[src/rtl/pipe_ctrl.sv]
// Pipeline controller for the KANADE32 core: tracks per-stage valid/destination state,
// interlocks decode on read-after-write hazards, flushes on taken branches, gates retirement.
module pipe_ctrl #(
  parameter int NSTAGE   = 5,
  parameter int BR_STAGE = 2,
  parameter int RADDR_W  = 5
) (
  input  logic               clk,
  input  logic               reset_n,
  input  logic               run,
  input  logic               imem_ready,
  input  logic [RADDR_W-1:0] dec_rs0,
  input  logic [RADDR_W-1:0] dec_rs1,
  input  logic               dec_rs0_use,
  input  logic               dec_rs1_use,
  input  logic [RADDR_W-1:0] dec_rd,
  input  logic               dec_rd_write,
  input  logic               br_taken,
  output logic               pc_wren,
  output logic [NSTAGE-2:0]  stage_wren,
  output logic [NSTAGE-2:0]  stage_valid,
  output logic               stall,
  output logic               flush,
  output logic               rf_wren,
  output logic [RADDR_W-1:0] rf_waddr,
  output logic [31:0]        retire_cnt
);

  localparam int LAST = NSTAGE - 2;

  logic [LAST:0]        v_q;
  logic [RADDR_W-1:0]   rd_q [1:LAST];
  logic [LAST:1]        rdw_q;
  logic                 hazard;
  logic [LAST:0]        v_nxt;

  // A bubble or a write to x0 can never be a producer.
  always_comb begin
    // NOTE: default assignment first so no path leaves the signal unassigned (no latch).
    hazard = 1'b0;
    for (int i = 1; i <= LAST; i++) begin
      if (v_q[i] && rdw_q[i] && (rd_q[i] != '0) &&
          ((dec_rs0_use && (dec_rs0 == rd_q[i])) ||
           (dec_rs1_use && (dec_rs1 == rd_q[i]))))
        hazard = 1'b1;
    end
  end

  assign flush    = reset_n & run & br_taken & v_q[BR_STAGE-1];
  assign stall    = reset_n & run & v_q[0] & hazard;
  assign pc_wren  = reset_n & run & (flush | (~stall & imem_ready));
  assign rf_wren  = reset_n & run & v_q[LAST] & rdw_q[LAST] & (rd_q[LAST] != '0);
  assign rf_waddr = rd_q[LAST];
  assign stage_valid = v_q;

  // Only a stall without a competing flush holds FD; every other running cycle loads all stages.
  always_comb begin
    stage_wren = '0;
    if (reset_n && run) begin
      stage_wren = '1;
      if (stall && !flush)
        stage_wren[0] = 1'b0;
    end
  end

  always_comb begin
    v_nxt = v_q;
    if (run) begin
      for (int i = 1; i <= LAST; i++)
        v_nxt[i] = v_q[i-1];
      if (flush) begin
        for (int i = 0; i < BR_STAGE; i++)
          v_nxt[i] = 1'b0;
      end else if (stall) begin
        v_nxt[0] = v_q[0];
        v_nxt[1] = 1'b0;
      end else begin
        v_nxt[0] = imem_ready;
      end
    end
  end

  // The destination table is small, so it is reset along with the valids.
  always_ff @(posedge clk or negedge reset_n) begin
    if (!reset_n) begin
      v_q        <= '0;
      rdw_q      <= '0;
      retire_cnt <= '0;
      for (int i = 1; i <= LAST; i++)
        rd_q[i] <= '0;
    end else if (run) begin
      // NOTE: non-blocking assignments so every stage shifts from pre-edge values.
      v_q      <= v_nxt;
      rd_q[1]  <= dec_rd;
      rdw_q[1] <= dec_rd_write;
      for (int i = 2; i <= LAST; i++) begin
        rd_q[i]  <= rd_q[i-1];
        rdw_q[i] <= rdw_q[i-1];
      end
      if (v_q[LAST])
        retire_cnt <= retire_cnt + 32'd1;
    end
  end

endmodule

[config.mk]
export PLATFORM = ihp-sg13g2
export DESIGN_NAME = pipe_ctrl
export DESIGN_NICKNAME = d
export VERILOG_FILES = /design/src/rtl/pipe_ctrl.sv
export SDC_FILE = /design/constraint.sdc
export NUM_CORES = 1
export LEC_CHECK = 0
export BUFFER_PORTS_ARGS = -buffer_cell sg13g2_buf_2
export CORE_MARGIN = 18
export CORE_UTILIZATION = 35
export CTS_CLUSTER_DIAMETER = 60
export DETAILED_ROUTE_END_ITERATION = 6
export GPL_ROUTABILITY_DRIVEN = 0
export GPL_TIMING_DRIVEN = 1
export PLACE_DENSITY = 0.55
export SLEW_MARGIN = 10
export SYNTH_ARGS = -nofsm -noshare
export SYNTH_HDL_FRONTEND = slang
export SYNTH_SLANG_ARGS = --single-unit
[constraint.sdc]
create_clock -name clk -period 1.6 [get_ports clk]
set_input_delay 0.16 -clock clk [delete_from_list [all_inputs] [get_ports clk]]
set_output_delay 0.16 -clock clk [all_outputs]
set_load 0.01 [all_outputs]
==> summary.txt, run 1 <==
Run status: finished, final reports clean
Synth top area share: 53.7%
First-pass GRT wire length: 14000 um
H-tree depth: 3
DR pass1 iterations: 4
WL final: 9320 um
Fraction of layout cells with a size suffix above 1: 29.9%
Min Tclk post-route: 1.56 ns
Setup crit start kind: flop
Worst Hold Class: input pin to flop
Leakage power: 522 nW
I/O pins: 72
Post-Syn Area per Cell: 19.8 sq um
Largest family of logic cells by synthesized area: XOR/XNOR gates
Mux cell area share after synthesis: 6.67%
Hold slack: 0.0814 ns
Nets: 371
Max Cap Viol: 0
Cells after Synth: 249
CTS Sinks: 54
Worst path arrival time: 1.40 ns
Top sig layer: Metal4
Clock skew: 0.00464 ns
Fin crit share: 97.5%
Die width: 155 um
Metal3 WL: 4090 um
Final Slew Violations: 0
Cell Chain, Critical Path: xor2_1 -> nor4_2 -> nand3_1 -> a221oi_1 -> or3_1 -> and3_1 -> buf_2
Placed cells: 322
Fmax: 0.641 GHz
Post-DP HPWL: 7170 um
Top post-synthesis cells by area: dfrbpq_1 54%, xor2_1 11%, xnor2_1 7.4%
CTS tree: built
Synth-to-Final Area Change: 20.2%
Final Hold Vio Count: 0
CP bufs+invs: 1
XOR/XNOR Fraction of Synth Area: 18.3%
Reg2Reg Setup Slack: 0.21 ns
Most common cell in the netlist: dfrbpq_1
Vias: 1978
Slowest stage delay, CP: 0.22 ns
Clk slew on worst S/H paths: 0.05 ns
Clock Latency Late Sink: 0.23 ns
# Taps: 0
Critical Path Fanout Max: 5
Setup Viol. Count Final: 0
Tot Pwr: 2.99 mW
RSZ-0062 raised after global routing: yes
Vias per inst: 5.68
Actual slew at the worst max-slew pin: 0.244 ns
Relative slew slack: 90.3%
Critical path class: flop to primary output
Final non-filler cell area: 0.00592 sq mm
Mapped cell area: 0.00493 sq mm
PnR worst setup slack: 0.0398 ns
CP top delay family: simple AND/OR/NAND/NOR gates
Core box area: 0.0138 sq mm
Synth Warn #: 1
Die Area: 0.0239 sq mm
GRT Total Usage: 5.30%
Antenna cells: 0
Avg WL per Cell: 26.8 um
Largest net degree at the start of global routing: 9
Num CTS Buffers: 9
Simple-gate area share of the yosys netlist: 15.9%
Highest ir drop seen on vdd: 6.79 mV
CP max-delay cell: dfrbpq_2
Post-Route Utilization: 42.8%
Clk root buf: buf_4
Routed Antenna Nets: 0
Count of state elements after synthesis: 54
Initial antenna violation count: 0
DRT Metal2 WL: 5190 um
Number of global-route vias before repair: 2105
1st-iter DRT viols: 66
Post-CTS Hold Buffers: 0
Synth area leader: dfrbpq_1
Post-synthesis compound-gate area fraction: 2.43%
Max clock buf depth: 2
Row count: 31
Count of cell types in the netlist: 26
Register area share after synthesis: 53.7%
Synth Flop Type: dfrbpq_1
Setup WS pre-CTS: 0.203 ns
Metal4 wire length: 40 um
I/O Buffers: 71
Worst setup EP type: primary output
Post-synth top cells: 54 x dfrbpq_1, 37 x xor2_1, 25 x xnor2_1
Post-route setup TNS: 0 ns
Data required, critical path: 1.44 ns
Syn_nets: 272
Max-fanout violation count: 0
Initial Util: 35.6%
Pwr dens: 505 mW/mm^2
DP Area: 0.00559 sq mm
Fin cells: 348
Post-route DRC: 0
Vert. Die Dim: 155 um
Grt total ovfl: 0
path summary, 6_finish.rpt:
kind,depth (start not counted),from,endpoint
min reg2reg,1,retire_cnt[31],retire_cnt[31]
min in group asynchronous,1,reset_n,rd_q[12]
min,3,dec_rd[3],rd_q[13]
max in group asynchronous,4,reset_n,retire_cnt[20]
max,7,rd_q[5],stall
max reg2reg,6,retire_cnt[0],retire_cnt[31]
placed cells by master, fill, tap and decap left out, types with 2 or more instances in the layout:
master,Yosys,routed
nor4_2,2,8
nand2_1,17,17
buf_1,12,28
nand3_1,23,23
dfrbpq_1,54,43
and3_1,3,3
nor3_1,4,4
buf_4,0,9
and4_1,2,2
mux2_1,17,17
a21oi_1,3,3
nor2_1,8,8
xnor2_1,25,25
xor2_1,37,37
or3_1,2,2
buf_2,0,72
dfrbpq_2,0,11
inv_1,11,13
a221oi_1,3,3
and4_2,2,2
nor4_1,10,4
and2_1,4,4
o21ai_1,4,4
state kept, by name, summed over array words and instances, names as in the netlist:
signal       count
retire_cnt      32
stage_valid      4
rd_q            10
rf_waddr         5
rdw_q            3
area by class of cell:
cell class                      instances  area, sq um
Timing Repair Buffer                  100          856
Inverter                               11         59.9
Sequential cell                        54         2670
Fill cell                             849         7910
Clock buffer                            9          131
Multi-Input combinational cell        172         2200
Clock inverter                          2         10.9
power breakdown:
part / internal, mW / total, mW / switching [mW]
sequential: 1.99 / 2.10 / 0.112
clock: 0.211 / 0.496 / 0.284
combinational: 0.215 / 0.399 / 0.184
total: 2.41 / 2.99 / 0.580
cell families (layout without fill, tap and decap cells):
group | count (synthesis) | after routing
AO/OA/AOI/OAI | 11 | 11
XOR/XNOR | 62 | 62
buffers and inverters | 23 | 122
flip-flops | 54 | 54
multiplexers | 18 | 18
AND/OR/NAND/NOR | 81 | 81
worst register-to-register path, delay by kind of cell (launching register included):
kind                      cells  stage delay, ns
DFF                           1            0.23
xor gates and xnor gates      1            0.11
and+or+nand+nor               5            0.94
repair_timing:
item | in CTS | in global routing
setup buffers | 1 | 14
hold endpoints to repair | 0 | 0
resized for setup | 6 | 11
setup endpoints to repair | 2 | 3
pin swaps | 1 | 10
routing by layer:
| layer | vias up | GRT usage (%) |
|---|---|---|
| Metal5 | - | 0 |
| Metal4 | 0 | 0 |
| Metal3 | 12 | 8.47 |
| Metal2 | 883 | 13.3 |
| Metal1 | 1083 | - |
Power figures use the tool's default switching activity.
==> run 2: changes to the inputs <==
--- a/config.mk
+++ b/config.mk
@@ -12,7 +12,7 @@
 export DETAILED_ROUTE_END_ITERATION = 6
 export GPL_ROUTABILITY_DRIVEN = 0
 export GPL_TIMING_DRIVEN = 1
-export PLACE_DENSITY = 0.55
+export PLACE_DENSITY = 0.65
 export SLEW_MARGIN = 10
 export SYNTH_ARGS = -nofsm -noshare
 export SYNTH_HDL_FRONTEND = slang
==> summary.txt, run 2 (synthesis gave the netlist of run 1 again) <==
Run status: finished, final reports clean
Max Cap Viol: 0
Synth-to-Final Area Change: 20.1%
Max-fanout violation count: 0
Leakage power: 526 nW
Largest net degree at the start of global routing: 9
Worst Hold Class: input pin to flop
Routed Antenna Nets: 0
I/O pins: 72
Setup WS pre-CTS: 0.197 ns
Worst setup EP type: primary output
Hold slack: 0.0863 ns
Commonest non-fill, non-tap cell in the layout: buf_2
Data required, critical path: 1.44 ns
Avg WL per Cell: 26.7 um
Relative slew slack: 91.3%
CTS tree: built
Clk slew on worst S/H paths: 0.05 ns
I/O Buffers: 71
Vias: 1922
Vert. Die Dim: 155 um
Row count: 31
Min Tclk post-route: 1.51 ns
Clock Latency Late Sink: 0.23 ns
Most frequent cells in the layout: 71 x buf_2, 42 x dfrbpq_1, 37 x xor2_1, 28 x buf_1, 25 x xnor2_1
DRT Metal2 WL: 5130 um
Post-route DRC: 0
Fmax: 0.664 GHz
Final non-filler cell area: 0.00591 sq mm
Num CTS Buffers: 9
WL final: 9280 um
Tot Pwr: 2.99 mW
Clock skew: 0.00599 ns
Placed cells: 326
Actual slew at the worst max-slew pin: 0.219 ns
Die width: 155 um
Clk root buf: buf_4
Number of global-route vias before repair: 2040
Post-CTS Hold Buffers: 0
Post-DP HPWL: 7280 um
DR pass1 iterations: 4
Fillers: 827
Post-Route Utilization: 42.7%
Setup Viol. Count Final: 0
Final Slew Violations: 0
Vias per inst: 5.54
Critical Path Fanout Max: 4
Grt total ovfl: 0
Worst path arrival time: 1.35 ns
PnR worst setup slack: 0.0934 ns
Metal3 WL: 4070 um
Highest ir drop seen on vdd: 5.19 mV
RSZ-0062 raised after global routing: yes
Initial Util: 35.6%
DP Area: 0.00561 sq mm
Fraction of layout cells with a size suffix above 1: 30.0%
Antenna cells: 0
Top reg by flops: retire_cnt
GRT Total Usage: 5.32%
Critical path class: flop to primary output
Fin cells: 347
H-tree depth: 3
Largest register FFs: 32
1st-iter DRT viols: 72
CTS Sinks: 54
Max clock buf depth: 2
Die Area: 0.0239 sq mm
Metal4 wire length: 69 um
Nets: 370
Initial antenna violation count: 0
Core box area: 0.0138 sq mm
Fin crit share: 94.2%
Post-route setup TNS: 0 ns
Pwr dens: 505 mW/mm^2
Final Hold Vio Count: 0
First-pass GRT wire length: 14200 um
# Taps: 0
Setup crit start kind: flop
[run 2: timing repair]
item | in CTS | in global routing
endpoints found under the setup margin | 3 | 3
resized for setup | 3 | 15
pin swaps | 1 | 12
setup buffers | 1 | 9
[run 2: power by group]
group	switching [mW]	total, mW	internal [mW]
sequential	0.111	2.10	1.99
clock	0.282	0.494	0.212
combinational	0.181	0.396	0.215
[run 2: path summary, 6_finish.rpt]
kind	from	to	slack [ns]	cells past startpoint
worst max-delay path	rd_q[5]	stall	0.09	7
worst min-delay path	dec_rd[3]	rd_q[13]	0.09	3
worst max register to register	retire_cnt[1]	retire_cnt[31]	0.22	6
worst min register to register	retire_cnt[31]	retire_cnt[31]	0.28	1
max in group asynchronous	reset_n	stage_valid[2]	0.96	3
min in group asynchronous	reset_n	rf_waddr[4]	0.31	2
[run 2: layout make-up]
cell class / instances / area, sq um / area share [%]
Multi-Input combinational cell: 172 / 2200 / 37.2
Inverter: 11 / 59.9 / 1.01
Clock buffer: 9 / 131 / 2.21
Timing Repair Buffer: 99 / 847 / 14.3
Clock inverter: 2 / 10.9 / 0.184
Sequential cell: 54 / 2670 / 45.1
[run 2: layer usage]
layer,GRT usage (%),up-vias,share of wire (%)
Metal3,8.29,17,44
Metal1,-,1079,-
Metal2,13.6,826,55
Metal4,0,0,0.74
Metal5,0,-,0
[run 2: worst max-delay path, cell delays in order, from the launching register on]
cell	delay, ns
dfrbpq_2	0.21
xor2_1	0.11
nor4_2	0.15
nand3_1	0.12
a221oi_1	0.16
or3_1	0.16
and3_1	0.13
buf_2	0.08
==> run 3: changes to the inputs <==
--- a/config.mk
+++ b/config.mk
@@ -5,7 +5,7 @@
 export SDC_FILE = /design/constraint.sdc
 export NUM_CORES = 1
 export LEC_CHECK = 0
-export BUFFER_PORTS_ARGS = -buffer_cell sg13g2_buf_2
+export BUFFER_PORTS_ARGS = -buffer_cell sg13g2_buf_4
 export CORE_MARGIN = 18
 export CORE_UTILIZATION = 35
 export CTS_CLUSTER_DIAMETER = 60
==> summary.txt, run 3 (synthesis gave the netlist of run 1 again) <==
Run status: finished, final reports clean
First-pass GRT wire length: 14700 um
Avg WL per Cell: 27.4 um
Post-DP HPWL: 7430 um
Die width: 155 um
Initial antenna violation count: 0
Fin crit share: 96.4%
Clock skew: 0.00507 ns
Largest register FFs: 32
Final Hold Vio Count: 0
Initial Util: 35.6%
Routed Antenna Nets: 0
Post-route DRC: 0
Synth-to-Final Area Change: 26.7%
I/O Buffers: 71
Grt total ovfl: 0
Num CTS Buffers: 9
Row count: 31
Sw frac: 18.6%
Pwr dens: 485 mW/mm^2
Worst setup EP type: primary output
Data required, critical path: 1.44 ns
Worst Hold Class: input pin to flop
Post-route setup TNS: 0 ns
# Taps: 0
Final Slew Violations: 0
Setup Viol. Count Final: 0
Number of global-route vias before repair: 2085
Placed cells: 323
Clock Latency Late Sink: 0.23 ns
Critical path class: flop to primary output
Setup crit start kind: flop
Clk root buf: buf_4
Top reg by flops: retire_cnt
Commonest non-fill, non-tap cell in the layout: buf_4
Logic pwr share: 14.1%
Most frequent cells in the layout: 80 x buf_4, 42 x dfrbpq_1, 37 x xor2_1, 25 x xnor2_1
Largest net degree at the start of global routing: 9
Leakage power: 516 nW
1st-iter DRT viols: 61
Worst path arrival time: 1.38 ns
Sw Pwr: 0.564 mW
Vert. Die Dim: 155 um
Power Internal: 2.46 mW
Highest ir drop seen on vdd: 5.07 mV
Fin cells: 342
Die Area: 0.0239 sq mm
Actual slew at the worst max-slew pin: 0.241 ns
Max clock buf depth: 2
Antenna cells: 0
Clk slew on worst S/H paths: 0.05 ns
I/O pins: 72
Fmax: 0.648 GHz
CTS tree: built
Relative slew slack: 90.4%
Critical Path Fanout Max: 5
Vias: 1912
Min Tclk post-route: 1.54 ns
H-tree depth: 3
Vias per inst: 5.59
Fillers: 802
RSZ-0062 raised after global routing: yes
WL final: 9370 um
Nets: 365
Max-fanout violation count: 0
DR pass1 iterations: 3
Fraction of layout cells with a size suffix above 1: 29.8%
GRT Total Usage: 5.49%
Clk pwr share: 16.1%
CTS Sinks: 54
Max Cap Viol: 0
Share of power burned in registers: 69.8%
Core box area: 0.0138 sq mm
Post-CTS Hold Buffers: 0
==> run 3: timing repair <==
action | 4_1_cts | 5_1_grt
endpoints found under the hold margin | 0 | 0
gates cloned | 0 | 0
resized for setup | 8 | 8
pin swaps | 1 | 11
setup buffers | 1 | 7
endpoints found under the setup margin | 2 | 3
==> run 3: layout make-up <==
class | count | area (sq um) | area share (%)
clock buffers | 9 | 131 | 2.09
clock inverters | 2 | 10.9 | 0.174
inverters | 11 | 59.9 | 0.959
multi-input cells | 172 | 2180 | 34.9
flip-flops and latches | 54 | 2670 | 42.7
repair buffers | 94 | 1200 | 19.2
==> run 3: power by group through the flow <==
stage	Combinational, mW	Clock, mW	Sequential (mW)
6_report	0.428	0.488	2.11
3_5_place_dp	0.419	0	2.13
4_1_cts	0.425	0.506	2.11
5_1_grt	0.469	0.554	2.13
2_1_floorplan	0.201	0	2.10
3_3_place_gp	0.417	0	2.12
==> run 3: path summary, 6_finish.rpt <==
kind                                start  slack, ns             end  depth (start not counted)
max in group asynchronous         reset_n       0.94        rdw_q[2]                          3
hold / removal                  dec_rd[3]       0.09        rd_q[13]                          3
setup reg to reg           stage_valid[3]       0.19  retire_cnt[13]                          6
setup / recovery                 rd_q[10]       0.06           stall                          7
min in group asynchronous         reset_n       0.27  stage_valid[0]                          2
hold reg to reg            retire_cnt[31]       0.29  retire_cnt[31]                          1
==> run 3: stage by stage <==
step / setup WS, ns / utilization, % / hold WS, ns / cell area (sq um) / power (mW)
finish: 0.0569 / 45.1 / 0.0942 / 6240 / 3.03
global route: -0.0637 / 45.1 / 0.0699 / 6240 / 3.15
CTS: -0.00503 / 44.5 / 0.0820 / 6160 / 3.04
detailed placement: 0.201 / 43.2 / 0.274 / 5980 / 2.55
global placement: 0.238 / 43.2 / 0.277 / 5980 / 2.54
floorplan: 0.231 / - / 0.257 / 4930 / 2.30
==> run 3: worst max-delay path, cell delays in order, from the launching register on <==
cell      delay, ns
dfrbpq_2       0.22
xor2_1         0.11
nor4_2         0.14
nand3_1        0.09
a221oi_1       0.18
or3_1          0.18
and3_1         0.13
buf_4          0.09
==> run 3: metal layers <==
layer	wire length, um	GRT usage [%]	vias up
Metal1	-	-	1079
Metal3	4190	8.82	4
Metal2	5150	13.7	829
Metal4	25	0	0
Metal5	0	0	-
